`src/rtl/uart_ser_pkg.sv`:
```
// Shared types and helpers for the parametrised UART TX serializer.
// The optional hold buffer is enabled by defining UART_SER_HOLD_BUF_EN.
package uart_ser_pkg;

  typedef enum logic [1:0] {
    SER_IDLE   = 2'd0,
    SER_LOADED = 2'd1,
    SER_SHIFT  = 2'd2
  } ser_state_e;

  localparam bit SER_LSB_FIRST = 1'b1;
  localparam bit SER_MSB_FIRST = 1'b0;

  // Bit counter width; clamped to 1 so tiny widths still get a usable counter.
  function automatic int SER_CNT_W(input int data_width);
    return (data_width > 1) ? $clog2(data_width) : 1;
  endfunction

endpackage

```
`src/rtl/uart_ser_hold_buf.sv`:
```
// One-word hold buffer for back-to-back frames in the UART TX serializer.
// Instantiated by uart_ser_param only when UART_SER_HOLD_BUF_EN is defined.
module uart_ser_hold_buf #(
  parameter int DATA_WIDTH = 8
) (
  input  logic                  CLK,
  input  logic                  RST,
  input  logic                  wr_en,
  input  logic                  rd_en,
  input  logic [DATA_WIDTH-1:0] wr_data,
  output logic [DATA_WIDTH-1:0] hold_data,
  output logic                  hold_valid,
  output logic                  ready
);

  logic [DATA_WIDTH-1:0] data_r;
  logic                  valid_r;

  // Writes only happen while empty and reads only while full, so they never collide.
  always_ff @(posedge CLK or negedge RST) begin
    if (!RST) begin
      data_r  <= {DATA_WIDTH{1'b0}};
      valid_r <= 1'b0;
    end else if (wr_en) begin
      data_r  <= wr_data;
      valid_r <= 1'b1;
    end else if (rd_en) begin
      valid_r <= 1'b0;
    end
  end

  // Buffer status outputs.
  always_comb begin
    hold_data  = data_r;
    hold_valid = valid_r;
    ready      = !valid_r;
  end

endmodule

```
`src/rtl/uart_ser_param.sv`:
```
// Parametrised UART TX serializer: handshake load, pausable shift-out, frame copy for parity.
// Define UART_SER_HOLD_BUF_EN to add the one-word hold buffer for back-to-back frames.
module uart_ser_param
  import uart_ser_pkg::*;
#(
  parameter int DATA_WIDTH = 8,
  parameter bit LSB_FIRST  = SER_LSB_FIRST
) (
  input  logic                  CLK,
  input  logic                  RST,
  input  logic [DATA_WIDTH-1:0] P_Data,
  input  logic                  Data_Valid,
  output logic                  load_ready,
  input  logic                  ser_en,
  output logic                  ser_data,
  output logic                  ser_done,
  output logic                  ser_busy,
  output logic [DATA_WIDTH-1:0] frame_data
);

  localparam int               CNT_W    = SER_CNT_W(DATA_WIDTH);
  localparam logic [CNT_W-1:0] CNT_LAST = CNT_W'(DATA_WIDTH - 1);
  localparam logic [CNT_W-1:0] CNT_ONE  = CNT_W'(1);
  localparam logic [CNT_W-1:0] CNT_ZERO = CNT_W'(0);
  localparam bit               OUT_LSB  = (LSB_FIRST != SER_MSB_FIRST);

  localparam logic [1:0] IDLE   = SER_IDLE;
  localparam logic [1:0] LOADED = SER_LOADED;
  localparam logic [1:0] SHIFT  = SER_SHIFT;

  logic [1:0]            state_r, state_nx_s;
  logic [DATA_WIDTH-1:0] shreg_r, shreg_nx_s;
  logic [DATA_WIDTH-1:0] frame_r, frame_nx_s;
  logic [CNT_W-1:0]      cnt_r, cnt_nx_s;

  logic                  accept_s;
  logic                  done_s;
  logic                  active_s;
  logic                  reload_s;
  logic [DATA_WIDTH-1:0] reload_data_s;

  // Handshake and end-of-frame decode.
  always_comb begin
    active_s = (state_r != IDLE);
    accept_s = Data_Valid && load_ready;
    done_s   = ser_en && (cnt_r == CNT_LAST) && active_s;
  end

`ifdef UART_SER_HOLD_BUF_EN
  logic                  hold_wr_s;
  logic                  hold_rd_s;
  logic                  hold_valid_s;
  logic [DATA_WIDTH-1:0] hold_data_s;

  // Mid-frame accepts park in the hold buffer; on the last bit either the parked
  // word or a same-cycle accept goes straight into the shifter.
  always_comb begin
    hold_wr_s     = accept_s && active_s && !done_s;
    hold_rd_s     = done_s && hold_valid_s;
    reload_s      = hold_valid_s || accept_s;
    reload_data_s = hold_valid_s ? hold_data_s : P_Data;
  end

  uart_ser_hold_buf #(
    .DATA_WIDTH(DATA_WIDTH)
  ) u_hold_buf (
    .CLK        (CLK),
    .RST        (RST),
    .wr_en      (hold_wr_s),
    .rd_en      (hold_rd_s),
    .wr_data    (P_Data),
    .hold_data  (hold_data_s),
    .hold_valid (hold_valid_s),
    .ready      (load_ready)
  );
`else
  // Single-buffered: only an idle block accepts, so a frame always ends in IDLE.
  always_comb begin
    load_ready    = (state_r == IDLE);
    reload_s      = 1'b0;
    reload_data_s = P_Data;
  end
`endif

  // Next-state logic: load, shift one bit per enabled cycle, pause otherwise.
  always_comb begin
    state_nx_s = state_r;
    shreg_nx_s = shreg_r;
    frame_nx_s = frame_r;
    cnt_nx_s   = cnt_r;
    case (state_r)
      IDLE: begin
        if (accept_s) begin
          state_nx_s = LOADED;
          shreg_nx_s = P_Data;
          frame_nx_s = P_Data;
          cnt_nx_s   = CNT_ZERO;
        end else begin
          state_nx_s = IDLE;
        end
      end
      LOADED, SHIFT: begin
        if (done_s) begin
          if (reload_s) begin
            state_nx_s = LOADED;
            shreg_nx_s = reload_data_s;
            frame_nx_s = reload_data_s;
            cnt_nx_s   = CNT_ZERO;
          end else begin
            state_nx_s = IDLE;
          end
        end else if (ser_en) begin
          state_nx_s = SHIFT;
          cnt_nx_s   = cnt_r + CNT_ONE;
          if (OUT_LSB) begin
            shreg_nx_s = {1'b0, shreg_r[DATA_WIDTH-1:1]};
          end else begin
            shreg_nx_s = {shreg_r[DATA_WIDTH-2:0], 1'b0};
          end
        end else begin
          state_nx_s = state_r;
        end
      end
      default: begin
        state_nx_s = IDLE;
      end
    endcase
  end

  // State and datapath registers; reset aborts any frame in flight.
  always_ff @(posedge CLK or negedge RST) begin
    if (!RST) begin
      state_r <= IDLE;
      shreg_r <= {DATA_WIDTH{1'b0}};
      frame_r <= {DATA_WIDTH{1'b0}};
      cnt_r   <= CNT_ZERO;
    end else begin
      state_r <= state_nx_s;
      shreg_r <= shreg_nx_s;
      frame_r <= frame_nx_s;
      cnt_r   <= cnt_nx_s;
    end
  end

  // Line idles high; otherwise the output end of the shifter drives the line.
  always_comb begin
    if (state_r == IDLE) begin
      ser_data = 1'b1;
    end else if (OUT_LSB) begin
      ser_data = shreg_r[0];
    end else begin
      ser_data = shreg_r[DATA_WIDTH-1];
    end
  end

  // Status outputs.
  always_comb begin
    ser_done   = done_s;
    ser_busy   = active_s;
    frame_data = frame_r;
  end

endmodule

```
`config.mk`:
```
export PLATFORM = asap7
export DESIGN_NAME = uart_ser_param
export DESIGN_NICKNAME = d
export VERILOG_FILES = /design/src/rtl/uart_ser_pkg.sv /design/src/rtl/uart_ser_hold_buf.sv /design/src/rtl/uart_ser_param.sv
export SDC_FILE = /design/constraint.sdc
export NUM_CORES = 1
export LEC_CHECK = 0
export BUFFER_PORTS_ARGS = -buffer_cell BUFx2_ASAP7_75t_R
export CAP_MARGIN = 20
export CORE_ASPECT_RATIO = 2
export CORE_MARGIN = 1.2
export CORE_UTILIZATION = 50
export CORNER = TC
export DETAILED_ROUTE_END_ITERATION = 10
export PLACE_DENSITY_LB_ADDON = 0.1
export SETUP_SLACK_MARGIN = 5.0
export SYNTH_ARGS = -nofsm -noshare
export SYNTH_HDL_FRONTEND = slang
export SYNTH_HIERARCHICAL = 1
export SYNTH_MINIMUM_KEEP_SIZE = 0
export SYNTH_SLANG_ARGS = --single-unit
export TNS_END_PERCENT = 1
```
`constraint.sdc`:
```
# times in ps, capacitances in fF
create_clock -name CLK -period 237 [get_ports CLK]
set_clock_uncertainty 15 [all_clocks]
set_input_delay 23.7 -clock CLK [delete_from_list [all_inputs] [get_ports CLK]]
set_output_delay 23.7 -clock CLK [all_outputs]
set_load 5 [all_outputs]
```
`asap7_excerpts/config.mk`:
```
# From asap7/config.mk (excerpt)
# The design's config.mk overrides what is set with ?=.
export DONT_USE_CELLS          = *x1p*_ASAP7* *xp*_ASAP7*
export DONT_USE_CELLS          += SDF* ICG*
export IO_PLACER_H             ?= M4
export IO_PLACER_V             ?= M5
export PLACE_DENSITY ?= 0.60
export MIN_ROUTING_LAYER       ?= M2
export MIN_CLK_ROUTING_LAYER   ?= M4
export MAX_ROUTING_LAYER       ?= M7
```
`asap7_excerpts/tech.lef`:
```
# From asap7/lef/asap7_tech_1x_201209.lef (excerpt)
LAYER M2
  TYPE ROUTING ;
  DIRECTION HORIZONTAL ;
  WIDTH 0.018 ;
  PITCH 0.045 0.036 ;
END M2
LAYER M3
  TYPE ROUTING ;
  DIRECTION VERTICAL ;
  PITCH 0.036 ;
  WIDTH 0.018 ;
END M3
LAYER M4
  TYPE ROUTING ;
  DIRECTION HORIZONTAL ;
  PITCH 0.048 ;
  WIDTH 0.024 ;
END M4
LAYER M5
  TYPE ROUTING ;
  DIRECTION VERTICAL ;
  PITCH 0.048 ;
  WIDTH 0.024 ;
END M5
LAYER M6
  TYPE ROUTING ;
  DIRECTION HORIZONTAL ;
  PITCH 0.064 ;
  WIDTH 0.032 ;
END M6
LAYER M7
  TYPE ROUTING ;
  DIRECTION VERTICAL ;
  PITCH 0.064 ;
  WIDTH 0.032 ;
  TYPE ROUTING ;
  DIRECTION VERTICAL ;
END M7
# From asap7/lef/asap7sc7p5t_28_R_1x_220121a.lef (excerpt)
SITE asap7sc7p5t
  CLASS CORE ;
  SIZE 0.054 BY 0.270 ;
END asap7sc7p5t
```
`asap7_excerpts/setRC.tcl`:
```
# From asap7/setRC.tcl (excerpt)
# kohm/um and fF/um, for estimates until the routed wires are extracted.
set_layer_rc -layer M2 -resistance 4.62311E-02 -capacitance 1.84542E-01
set_layer_rc -layer M3 -resistance 3.63251E-02 -capacitance 1.53955E-01
set_layer_rc -layer M4 -resistance 2.03083E-02 -capacitance 1.89434E-01
set_layer_rc -layer M5 -resistance 1.93005E-02 -capacitance 1.71593E-01
set_layer_rc -layer M6 -resistance 1.18619E-02 -capacitance 1.76146E-01
set_layer_rc -layer M7 -resistance 1.25311E-02 -capacitance 1.47030E-01
set_wire_rc -signal -resistance 3.23151E-02 -capacitance 1.73323E-01
set_wire_rc -clock -resistance 5.13971E-02 -capacitance 1.44549E-01
```
`asap7_excerpts/cells.lib`:
```
/* An excerpt, not the whole library; the values are those that the flow read. Cells: for some kinds
   of gate, the type with the most total area after synthesis of run 1. It also covers part of the
   worst setup path after layout of run 1. Delay tables are given for some arcs of that path.
   Further tables are examples, with their first few index points only. Units and nominal
   conditions, the same in each file, are given once. Other cells, attributes and tables are
   omitted. */
/* asap7/lib/NLDM/asap7sc7p5t_AO_RVT_TT_nldm_211120.lib.gz */
library (asap7sc7p5t_AO_RVT_TT_nldm_211120) {
  delay_model : table_lookup;
  capacitive_load_unit (1,ff);
  leakage_power_unit : "1pW";
  time_unit : "1ps";
  voltage_unit : "1V";
  nom_temperature : 25;
  nom_voltage : 0.7;
  operating_conditions (PVT_0P7V_25C) {
    process : 1;
    temperature : 25;
    voltage : 0.7;
  }
  cell (AO211x2_ASAP7_75t_R) {
    area : 0.23328;
    leakage_power () {
      value : 187.765;
    }
    pin (Y) {
      direction : output;
      function : "(A1 * A2) + (B) + (C)";
    }
    pin (A1) {
      direction : input;
      capacitance : 0.904652;
    }
    pin (A2) {
      direction : input;
      capacitance : 0.85239;
    }
    pin (B) {
      direction : input;
      capacitance : 0.820134;
    }
    pin (C) {
      direction : input;
      capacitance : 0.859869;
    }
  }
}
/* asap7/lib/NLDM/asap7sc7p5t_INVBUF_RVT_TT_nldm_220122.lib.gz */
library (asap7sc7p5t_INVBUF_RVT_TT_nldm_211120) {
  lu_table_template (delay_template_7x7_x1) {
    variable_1 : input_net_transition;
    variable_2 : total_output_net_capacitance;
  }
  cell (BUFx3_ASAP7_75t_R) {
    area : 0.08748;
    pin (Y) {
      direction : output;
      function : "A";
      timing () {
        related_pin : "A";
        timing_sense : positive_unate;
        timing_type : combinational;
        cell_rise (delay_template_7x7_x1) {
          index_1 ("5, 10, 20, 40, 80, 160, 320");
          index_2 ("1.44, 2.88, 5.76, 11.52, 23.04, 46.08, 92.16");
          values ( \
            "15.3359, 17.743, 21.9643, 29.8402, 45.2127, 75.7325, 136.685", \
            "17.108, 19.5031, 23.7218, 31.6066, 46.9681, 77.5072, 138.462", \
            "20.3993, 22.7706, 26.961, 34.7612, 50.1283, 80.6707, 141.619", \
            "25.6271, 28.069, 32.3295, 40.228, 55.5787, 85.9752, 146.954", \
            "32.6833, 35.2581, 39.5581, 47.4627, 62.842, 93.3083, 154.336", \
            "41.9449, 44.8229, 49.3642, 57.2867, 72.6131, 103.187, 164.469", \
            "53.6869, 56.99, 62.0785, 70.2437, 85.4655, 115.86, 176.886" \
          );
        }
      }
    }
    pin (A) {
      direction : input;
      capacitance : 0.62959;
    }
  }
}
/* asap7/lib/NLDM/asap7sc7p5t_OA_RVT_TT_nldm_211120.lib.gz */
library (asap7sc7p5t_OA_RVT_TT_nldm_211120) {
  cell (OA31x2_ASAP7_75t_R) {
    area : 0.2187;
    leakage_power () {
      value : 191.122;
    }
    pin (Y) {
      direction : output;
      function : "(A1 * B1) + (A2 * B1) + (A3 * B1)";
    }
    pin (A1) {
      direction : input;
      capacitance : 0.881756;
    }
    pin (A2) {
      direction : input;
      capacitance : 0.886317;
    }
    pin (A3) {
      direction : input;
      capacitance : 1.06364;
    }
    pin (B1) {
      direction : input;
      capacitance : 0.5018;
    }
  }
}
/* asap7/lib/NLDM/asap7sc7p5t_SEQ_RVT_TT_nldm_220123.lib */
library (asap7sc7p5t_SEQ_RVT_TT_nldm_220123) {
  power_lut_template (passive_power_template_7x1) {
    variable_1 : input_transition_time;
  }
  cell (DFFASRHQNx1_ASAP7_75t_R) {
    area : 0.37908;
    leakage_power () {
      value : 288.555;
    }
    pin (QN) {
      direction : output;
      function : "IQN";
    }
    pin (CLK) {
      direction : input;
      capacitance : 0.462899;
      internal_power () {
        when : "(!D * !RESETN * !SETN * !QN)";
        rise_power (passive_power_template_7x1) {
          index_1 ("5, 10, 20");
          values ( \
            "0.267014, 0.264108, 0.259228" \
          );
        }
      }
    }
    pin (D) {
      direction : input;
      capacitance : 0.561679;
    }
    pin (RESETN) {
      direction : input;
      capacitance : 0.73979;
    }
    pin (SETN) {
      direction : input;
      capacitance : 1.07945;
    }
    ff (IQN,IQNN) {
      clear : "!SETN";
      clocked_on : "CLK";
      next_state : "!D";
      preset : "!RESETN";
    }
  }
}
/* asap7/lib/NLDM/asap7sc7p5t_SIMPLE_RVT_TT_nldm_211120.lib.gz */
library (asap7sc7p5t_SIMPLE_RVT_TT_nldm_211120) {
  lu_table_template (delay_template_7x7_x1) {
    variable_1 : input_net_transition;
    variable_2 : total_output_net_capacitance;
  }
  cell (AND2x2_ASAP7_75t_R) {
    area : 0.08748;
    leakage_power () {
      value : 149.786;
    }
    pin (Y) {
      direction : output;
      function : "(A * B)";
    }
    pin (A) {
      direction : input;
      capacitance : 0.483326;
    }
    pin (B) {
      direction : input;
      capacitance : 0.526322;
    }
  }
  cell (AND5x1_ASAP7_75t_R) {
    area : 0.11664;
    pin (Y) {
      direction : output;
      function : "(A * B * C * D * E)";
      timing () {
        related_pin : "A";
        timing_sense : positive_unate;
        timing_type : combinational;
        cell_rise (delay_template_7x7_x1) {
          index_1 ("5, 10, 20, 40, 80, 160, 320");
          index_2 ("5.76, 11.52, 23.04, 46.08, 92.16, 184.32, 368.64");
          values ( \
            "55.064, 78.5962, 124.265, 215.107, 396.683, 759.618, 1485.59", \
            "56.1739, 79.6921, 125.401, 216.312, 397.837, 760.778, 1486.71", \
            "58.4816, 82.0331, 127.709, 218.578, 400.151, 763.089, 1489.03", \
            "63.8205, 87.3879, 133.071, 223.952, 405.53, 768.47, 1494.41", \
            "71.99, 95.6801, 141.429, 232.316, 413.896, 776.831, 1502.78", \
            "82.4353, 106.597, 152.66, 243.666, 425.303, 788.26, 1514.18", \
            "97.5124, 121.247, 167.175, 258.819, 440.712, 803.803, 1529.68" \
          );
        }
      }
    }
    pin (A) {
      direction : input;
      capacitance : 0.515454;
    }
    pin (B) {
      direction : input;
      capacitance : 0.467662;
    }
    pin (C) {
      direction : input;
      capacitance : 0.466734;
    }
    pin (D) {
      direction : input;
      capacitance : 0.468173;
    }
    pin (E) {
      direction : input;
      capacitance : 0.505024;
    }
  }
  cell (NAND2x2_ASAP7_75t_R) {
    area : 0.1458;
    pin (Y) {
      direction : output;
      function : "(!A) + (!B)";
      timing () {
        related_pin : "B";
        timing_sense : negative_unate;
        timing_type : combinational;
        cell_rise (delay_template_7x7_x1) {
          index_1 ("5, 10, 20, 40, 80, 160, 320");
          index_2 ("1.44, 2.88, 5.76, 11.52, 23.04, 46.08, 92.16");
          values ( \
            "8.55846, 11.6375, 17.5814, 29.141, 52.0179, 97.6616, 188.907", \
            "10.295, 13.3457, 19.2224, 30.8196, 53.7091, 99.3381, 190.594", \
            "13.4508, 16.9193, 22.8014, 34.3481, 57.3793, 103.087, 194.19", \
            "17.9853, 22.6464, 30.0821, 42.0118, 64.8345, 110.384, 201.503", \
            "24.4276, 30.8978, 40.9095, 56.0028, 79.8764, 125.16, 216.191", \
            "33.6499, 42.5444, 56.2274, 77.4247, 108.551, 155.981, 247.081", \
            "47.8284, 59.1631, 78.1231, 107.036, 149.713, 212.42, 307.624" \
          );
        }
      }
    }
    pin (A) {
      direction : input;
      capacitance : 1.92205;
    }
    pin (B) {
      direction : input;
      capacitance : 2.03952;
    }
  }
}
```
Word level (Yosys, flattened, before mapping)

Cells that the tools add are included.
W data, S select, Z words.

Bits in registers: 21
Output and inout bits: 12

Reduce and logical (&&, ||, !) cells: 9
Mux-type cells: 13
Equality and inequality tests: 7
$add $sub $neg: 1

Operators by type and width:

| operator              | number |
|---|---|
| $mux W8               | 3 |
| $pmux W8 S2           | 1 |
| $mux W3               | 3 |
| $pmux W3 S2           | 1 |
| $mux W2               | 2 |
| $ne A2 B2 Y1 const B  | 2 |
| $pmux W2 S2           | 1 |
| $reduce_and A4 Y1     | 1 |
| $reduce_bool A2 Y1    | 2 |
| $add A3 B1 Y3 const B | 1 |
| $eq A3 B3 Y1 const B  | 1 |
| $logic_and A1 B1 Y1   | 3 |
| $ne A3 B3 Y1 const B  | 1 |
| $eq A2 B1 Y1 const B  | 1 |
| $eq A2 B2 Y1 const B  | 1 |
| $logic_not A2 Y1      | 1 |
| $mux W1               | 2 |
| $ne A2 B1 Y1 const B  | 1 |
| $reduce_and A2 Y1     | 1 |
| $reduce_or A2 Y1      | 1 |

Depth between registers and ports, before layout

Gate-level depths: netlist of run 1.

Word-level depth: 5
Mapped depth: 6
Gate-level depth less buffers: 3

Worst setup path before layout of run 1

Ideal clock, no wire load.

Path type: reg2reg
Start point: register cnt_r[0]
End point: register shreg_r[0]
Setup time: 20.1 ps
Arrival: 217.8 ps
Setup slack: -15.9 ps
Cell stages (with the launch flop): 5
Path through: DFFASRHQNx1 > OA31x2 > BUFx2 > AOI21x1 > OA31x2

Word-level cells in the longest chain between the ends: 5

RTL lines:

| element                            | RTL line              | RTL |
|---|---|---|
| start, declared                    | uart_ser_param.sv:34  | `logic [CNT_W-1:0] cnt_r, cnt_nx_s;` |
| start signal, assigned             | uart_ser_param.sv:141 | `cnt_r <= cnt_nx_s;` |
| $eq A3 B3 Y1                       | uart_ser_param.sv:46  | `done_s = ser_en && (cnt_r == CNT_LAST) && active_s;` |
| $logic_and A1 B1 Y1 (2 in series)  | uart_ser_param.sv:46  |  |
| $ne A2 B2 Y1 (no source line)      | n/a                   |  |
| $reduce_and A4 Y1 (no source line) | n/a                   |  |
| end signal, assigned               | uart_ser_param.sv:134 | `shreg_r <= {DATA_WIDTH{1'b0}};` |
| end signal, assigned               | uart_ser_param.sv:139 | `shreg_r <= shreg_nx_s;` |
| end, declared                      | uart_ser_param.sv:32  | `logic [DATA_WIDTH-1:0] shreg_r, shreg_nx_s;` |

No other way between the ends.
A chain may end at the register's enable or synchronous reset.

Final worst setup path of run 1

Start point: register state_r[1]
End point: output port ser_done

Word-level cells in the longest chain between the ends: 2

RTL lines:

| element                | RTL line              | RTL |
|---|---|---|
| start, declared        | uart_ser_param.sv:31  | `logic [1:0] state_r, state_nx_s;` |
| start signal, assigned | uart_ser_param.sv:138 | `state_r <= state_nx_s;` |
| $reduce_bool A2 Y1     | uart_ser_param.sv:44  | `active_s = (state_r != IDLE);` |
| $logic_and A1 B1 Y1    | uart_ser_param.sv:46  |  |
| end, declared          | uart_ser_param.sv:16  | `output logic ser_done,` |

No other way between the ends.

Cells and area after synthesis of run 1, for the excerpt's cell types

Instances and area:

| cell             | number | total area (µm²) |
|---|---|---|
| DFFASRHQNx1      | 21     | 7.961 |
| AO211x2          | 8      | 1.866 |
| OA31x2           | 8      | 1.750 |
| AND2x2           | 14     | 1.225 |
| BUFx3            | 3      | 0.262 |
| AND5x1           | 1      | 0.117 |
| other types (16) | 61     | 4.695 |
| total            | 116    | 17.875 |

Worst setup path after layout of run 1, arc by arc

Extracted parasitics: loads include the wires, and delays are computed at the effective capacitance, not at the whole load.

Path type: reg2out
Launch clock arrival: 46.9 ps

Arcs:

| cell        | timing arc | transitions  | input wire delay (ps) | slew at the input (ps) | fanout | load (fF) | cell delay (ps) | arrival at the output (ps) |
|---|---|---|---|---|---|---|---|---|
| DFFASRHQNx1 | CLK to QN  | rise to fall | 0.0                   | 35.3                   | 2      | 1.76      | 69.5            | 116.3 |
| BUFx3       | A to Y     | fall to fall | 0.2                   | 30.5                   | 2      | 3.05      | 27.7            | 144.2 |
| NAND2x2     | B to Y     | fall to rise | 0.3                   | 12.4                   | 2      | 1.68      | 11.5            | 156.0 |
| AND5x1      | A to Y     | rise to rise | 0.2                   | 14.5                   | 1      | 0.77      | 36.8            | 193.1 |
| BUFx3       | A to Y     | rise to rise | 0.1                   | 16.8                   | 1      | 5.15      | 24.8            | 217.9 |

Arrival: 218.4 ps
Required time: 198.3 ps
Setup slack: -20.1 ps

==> summary.txt, run 1 <==
Status
  • Outcome: finished with violations
  • Failing checks: negative setup slack

Drt
  • WL final: 353 um
  • WL per Instance: 1.35 um
  • Routed vias/inst: 5.07
  • Initial detailed-routing violation count: 18
  • Post-route ant nets: 0
  • First drt pass iteration count: 2
  • DRC Markers: 0
  • Via count: 1322

Cells and area
  • Finished Layout Cells: 261
  • Net count, final: 214
  • Fillers: 171
  • Area occupied by multi-input gates: 8.24 sq um
  • Area delta synth->final: 44.7%
  • Most frequent cells in the layout: BUFx2 (45), BUFx3 (22), DFFASRHQNx1 (21), TIEHIx1 (21), INVx1 (20)
  • Fraction of layout instances using a drive strength above 1: 0.552
  • # diodes: 0
  • Register area: 7.96 sq um
  • Design area: 25.9 sq um
  • Commonest non-fill, non-tap cell in the layout: BUFx2

Clock network
  • Clk sink count: 21
  • H-tree depth reported by CTS: 1
  • Maximum clock path buffer count: 2
  • CTS tree: built
  • Root buf cell: BUFx2
  • Clock Latency Late Sink: 47 ps
  • CTS buffer count: 3
  • Clock slew at reported path FFs: 35 ps

Floorplanning
  • Full die area: 71.9 sq um
  • Num ports: 24
  • Die Height: 10.9 um
  • Horiz. Die Dim: 6.63 um
  • # rows: 30
  • Total core area: 33.7 sq um
  • Starting Density: 0.531

Power and ir drop
  • Power Dens Cells: 31400 nW/um^2
  • Leakage: 17.1 nW
  • Peak supply drop: 8.19 mV

Global route
  • GRT Total Usage: 0.0645
  • First-pass GRT wire length: 597 um
  • Grt total ovfl: 0
  • Vias in the first global route: 1377
  • Pin count of the biggest net entering global routing: 22

Timing
  • Slew Viols, Final: 0
  • Fmax: 3.89 GHz
  • Fin crit share: 1.08
  • Slack of the critical path: -20.1 ps
  • RSZ-0062 raised after global routing: true
  • Slew headroom: 0.716
  • Final count of hold timing violations: 0
  • Worst-Margin Slew: 90.8 ps
  • Final setup vio count: 13
  • Crit path time final: 257 ps

Setup path
  • Setup crit end kind: primary output
  • Crit-path max FO: 2
  • Critical path required time: 198 ps
  • Crit path launch type: register
  • WS Path Type: reg2out
  • Critical path arrival: 218 ps

Synth
  • Top-area cell type share of the netlist area: 0.445
  • #FFs+latches synth: 21
  • Yosys top cell by area: DFFASRHQNx1
  • Cell variety after synth: 22
  • Mapped Area: 17.9 sq um
  • Top cells by area, synth: DFFASRHQNx1 (45%), AO211x2 (10%), OA31x2 (9.8%), AND2x2 (6.9%), INVx1 (5.6%)
  • Synthesis Warnings: 32
  • Seq/Total Area, Yosys: 0.445
  • Mapped Cells: 116
  • Avg Inst Size Synth: 0.154 sq um

Flow run
  • Max Cap Viol: 0

Placed design
  • Final Wtd Congestion: 0.518
  • Setup slack at placement: -0.421 ps
  • Placed insts: 225
  • Placed cell area: 22.9 sq um
  • DP HPWL: 265 um
  • PortBufs: 23

Worst hold path
  • Hold Crit Class: in2reg
## through the flow
stage	TNS [ps]	hold slack (ps)	util	total power, W
after floorplan	-117	-12.5	-	0.000587
after global placement	0	25.3	0.680	0.000704
after detailed placement	-0.822	25.5	0.680	0.000715
after CTS	-125	1.87	0.768	0.000813
after global routing	-237	2.54	0.768	0.000840
final	-168	3.59	0.768	0.000812
## where the power goes
| part | total, W | switching [W] | internal (W) | leakage, nW |
|---|---|---|---|---|
| logic | 0.000552 | 0.000261 | 0.000291 | 13.2 |
| registers | 0.000211 | 0.0000295 | 0.000181 | 3.65 |
| clock network | 0.0000486 | 0.0000313 | 0.0000173 | 0.273 |
## flip-flops by register name (all words and copies together) (netlist names)
name	count
frame_data	8
shreg_r	8
state_r	2
cnt_r	3
## routing by layer
metal / up-vias / global-route usage / wire [um]
M2: 709 / 0.109 / 101
M3: 65 / 0.157 / 215
M7: - / 0 / 0
M5: 0 / 0.0281 / 17
M6: 0 / 0 / 0
M1: 526 / - / -
M4: 22 / 0.0120 / 19
## cells by family after synthesis
logic type                count (synthesis)  share of synthesized area
buffers and inverters                    30                     0.0954
xor gates and xnor gates                  2                     0.0179
and+or+nand+nor                          32                      0.162
other                                     1                    0.00245
AOI/OAI and AO/OA                        30                      0.277
DFF                                      21                      0.445
## cells in the mapped netlist, drive strengths merged
cell and instances:
DFFASRHQN 21, BUF 7, OA211 1, XOR2 1, INV 23, TIEHI 1
AND3 4, NAND2 3, AND2 14, AO211 8, AO32 1, OR5 1
NOR2 8, AND4 1, OAI21 1, AND5 1, AOI21 1, XNOR2 1
OA31 8, AO21 10
## repair_timing
action / CTS / global route
setup endpoints to repair: 13 / 13
pin swaps: 9 / 2
gates resized for setup: 10 / 0
gates cloned: 0 / 0
hold buffers: 22 / 0
hold endpoints to repair: 36 / 0
setup buffers: 10 / 0
## worst max-delay path, stage by stage, from the launching register on
cell and delay (ps):
DFFASRHQNx1 69, BUFx3 28, NAND2x2 12, AND5x1 37, BUFx3 25
## cell type report
cell class | count | share of cell area
repair buffers | 68 | 0.218
multi-input cells | 64 | 0.318
tie cells | 21 | 0.0355
inverters | 23 | 0.0411
well taps | 60 | 0.0676
flip-flops and latches | 21 | 0.308
clock buffers | 4 | 0.0113
## worst paths after layout
path,cells past startpoint,end,from,slack [ps]
hold / removal,3,state_r[0]$_DFFE_PN0P_,ser_en,4
hold reg to reg,2,shreg_r[7]$_DFFE_PN0P_,shreg_r[7]$_DFFE_PN0P_,51
min in group asynchronous,4,shreg_r[4]$_DFFE_PN0P_,RST,15
max in group asynchronous,4,frame_data[6]$_DFFE_PN0P_,RST,166
setup reg to reg,6,shreg_r[2]$_DFFE_PN0P_,state_r[1]$_DFFE_PN0P_,-16
setup / recovery,4,ser_done,state_r[1]$_DFFE_PN0P_,-20
Power figures use the tool's default switching activity.
==> run 2: changes to the inputs <==
--- a/config.mk
+++ b/config.mk
@@ -7,9 +7,8 @@
 export LEC_CHECK = 0
 export BUFFER_PORTS_ARGS = -buffer_cell BUFx2_ASAP7_75t_R
 export CAP_MARGIN = 20
-export CORE_ASPECT_RATIO = 2
 export CORE_MARGIN = 1.2
-export CORE_UTILIZATION = 50
+export CORE_UTILIZATION = 56
 export CORNER = TC
 export DETAILED_ROUTE_END_ITERATION = 10
 export PLACE_DENSITY_LB_ADDON = 0.1
==> constraint.sdc (replaced) <==
# times in ps, capacitances in fF
create_clock -name CLK -period 270 [get_ports CLK]
set_clock_uncertainty 15 [all_clocks]
set_input_delay 27 -clock CLK [delete_from_list [all_inputs] [get_ports CLK]]
set_output_delay 27 -clock CLK [all_outputs]
set_load 5 [all_outputs]
==> run 2 against run 1 <==
The run now ends clean. Critical path depth did not move. Non-clock buffer count down 14. Final area is 7.3% lower. Register-to-register slack gained 28 ps. Highest routed layer unchanged. Core utilization increased by 3.1 points. Sequential share of layout area up 2.4 points. Largest power group unchanged. First-iteration DRC count rose by 50%. Sequential cell count unchanged. Cell count is 13% lower.
==> summary.txt, run 2 (synthesized netlist as in run 1, its figures left out) <==
Status
  • Outcome: finished clean (was finished with violations)

Setup path
  • Crit-path max FO: 3 (was 2)
  • WS Path Type: reg2out (unchanged)
  • Crit path launch type: register (unchanged)
  • Critical path arrival: 226 ps (was 218 ps)
  • Setup crit end kind: primary output (unchanged)
  • Critical path required time: 228 ps (was 198 ps)

Power and ir drop
  • Switching power: 0.000266 W (was 0.000322 W)
  • Power Dens Cells: 27400 nW/um^2 (was 31400 nW/um^2)
  • Peak supply drop: 13.7 mV (was 8.19 mV)
  • Switching Fraction: 0.405 (was 0.396)
  • Logic pwr share: 0.627 (was 0.680)
  • Clock power frac: 0.085 (was 0.060)
  • Leakage: 15.1 nW (was 17.1 nW)
  • Int Power: 0.000391 W (was 0.000490 W)
  • Sequential power share: 0.288 (was 0.260)

Cells and area
  • Most frequent cells in the layout: BUFx2 (45), INVx1 (23), DFFASRHQNx1 (21), TIEHIx1 (21), AND2x2 (14) (was BUFx2 (45), BUFx3 (22), DFFASRHQNx1 (21), TIEHIx1 (21), INVx1 (20))
  • Net count, final: 200 (was 214)
  • Commonest non-fill, non-tap cell in the layout: BUFx2 (unchanged)
  • # diodes: 0 (unchanged)
  • Register area: 7.96 sq um (unchanged)
  • Fillers: 159 (was 171)
  • Area occupied by multi-input gates: 8.22 sq um (was 8.24 sq um)
  • Fraction of layout instances using a drive strength above 1: 0.497 (was 0.552)
  • Area delta synth->final: 34.2% (was 44.7%)

Placed design
  • DP HPWL: 228 um (was 265 um)
  • PortBufs: 23 (unchanged)
  • Final Wtd Congestion: 0.528 (was 0.518)
  • Setup slack at placement: 15.3 ps (was -0.421 ps)

Global route
  • Grt total ovfl: 0 (unchanged)
  • Pin count of the biggest net entering global routing: 22 (unchanged)
  • First-pass GRT wire length: 568 um (was 597 um)
  • GRT Total Usage: 0.0665 (was 0.0645)
  • Vias in the first global route: 1312 (was 1377)

Clock network
  • CTS buffer count: 3 (unchanged)
  • Root buf cell: BUFx2 (unchanged)
  • H-tree depth reported by CTS: 1 (unchanged)
  • Clock Latency Late Sink: 48 ps (was 47 ps)
  • Maximum clock path buffer count: 2 (unchanged)
  • Clk sink count: 21 (unchanged)
  • CTS tree: built (unchanged)
  • Clock slew at reported path FFs: 37 ps (was 35 ps)

Drt
  • DRC Markers: 0 (unchanged)
  • Routed vias/inst: 5.50 (was 5.07)
  • Via count: 1249 (was 1322)
  • Post-route ant nets: 0 (unchanged)
  • WL final: 326 um (was 353 um)
  • WL per Instance: 1.44 um (was 1.35 um)
  • Initial detailed-routing violation count: 27 (was 18)
  • First drt pass iteration count: 3 (was 2)

Floorplanning
  • Total core area: 30.0 sq um (was 33.7 sq um)
  • Num ports: 24 (unchanged)
  • # rows: 20 (was 30)
  • Starting Density: 0.595 (was 0.531)
  • Full die area: 64.8 sq um (was 71.9 sq um)
  • Horiz. Die Dim: 8.05 um (was 6.63 um)
  • Die Height: 8.05 um (was 10.9 um)

Flow run
  • Max Cap Viol: 0 (unchanged)

Timing
  • RSZ-0062 raised after global routing: true (unchanged)
  • Fin crit share: 0.993
  • Slew Viols, Final: 0 (unchanged)
  • Slack of the critical path: 1.79 ps (was -20.1 ps)
  • Fmax: 3.73 GHz
  • Final setup vio count: 0 (was 13)
  • Final hold slack: 13.0 ps (was 3.59 ps)
  • Crit path time final: 268 ps
  • Worst-Margin Slew: 88.6 ps (was 90.8 ps)
  • Slew headroom: 0.723 (was 0.716)
  • Final count of hold timing violations: 0 (unchanged)

Worst hold path
  • Hold Crit Class: in2reg (unchanged)
## run 2: cell count changes in the layout (fill, tap and decap cells not counted), sizes merged
cell  delta
BUF     -14
## run 2: path summary, 6_finish.rpt
path	startpoint	to	slack [ps]	depth (start not counted)
setup / recovery	state_r[1]$_DFFE_PN0P_	ser_done	2	4
hold / removal	P_Data[7]	frame_data[7]$_DFFE_PN0P_	13	4
setup reg to reg	state_r[1]$_DFFE_PN0P_	cnt_r[2]$_DFFE_PN0P_	12	5
hold reg to reg	cnt_r[2]$_DFFE_PN0P_	cnt_r[2]$_DFFE_PN0P_	48	1
max in group asynchronous	RST	state_r[1]$_DFFE_PN0P_	198	4
min in group asynchronous	RST	frame_data[3]$_DFFE_PN0P_	14	4
## run 2: layout make-up
cell class	instances	share of cell area
flip-flops and latches	21	0.332
tie cells	21	0.0383
well taps	40	0.0486
clock buffers	4	0.0176
inverters	23	0.0419
repair buffers	54	0.179
multi-input cells	64	0.343
## run 2: power by group through the flow
| stage | Clock, W | Combinational [W] | Sequential, W |
|---|---|---|---|
| floorplan | 0 | 0.000327 | 0.000188 |
| global placement | 0 | 0.000378 | 0.000192 |
| detailed placement | 0 | 0.000383 | 0.000193 |
| CTS | 0.0000561 | 0.000403 | 0.000189 |
| global route | 0.0000588 | 0.000432 | 0.000192 |
| finish | 0.0000556 | 0.000412 | 0.000189 |
## run 2: worst max-delay path, stage by stage, from the launching register on
cell and delay (ps):
DFFASRHQNx1 74, BUFx3 29, NAND2x2 12, AND5x1 38
BUFx3 25
## run 2: per-stage QoR
stage	instance area [sq um]	power (W)	TNS, ps	cells	utilization
finish	24.0	0.000657	0	227	0.799
global placement	21.4	0.000570	0	197	0.714
floorplan	18.7	0.000515	0	136	-
detailed placement	21.4	0.000576	0	197	0.714
global route	24.0	0.000683	-4.34	227	0.799
CTS	23.7	0.000648	0	225	0.790
## run 2: timing repair
action,in CTS,in global routing
setup buffers,3,1
pin swaps,2,1
resized for setup,2,2
gates cloned,0,0
hold endpoints to repair,33,1
endpoints found under the setup margin,1,12
hold buffers,21,1
## run 2: layer usage
| metal | global-route usage | part of all wire | wire (um) | vias up |
|---|---|---|---|---|
| M1 | - | - | - | 498 |
| M2 | 0.128 | 0.36 | 117 | 670 |
| M3 | 0.141 | 0.51 | 167 | 63 |
| M4 | 0.0198 | 0.064 | 21 | 18 |
| M5 | 0.0343 | 0.058 | 19 | 0 |
| M6 | 0 | 0 | 0 | 0 |
| M7 | 0 | 0 | 0 | - |
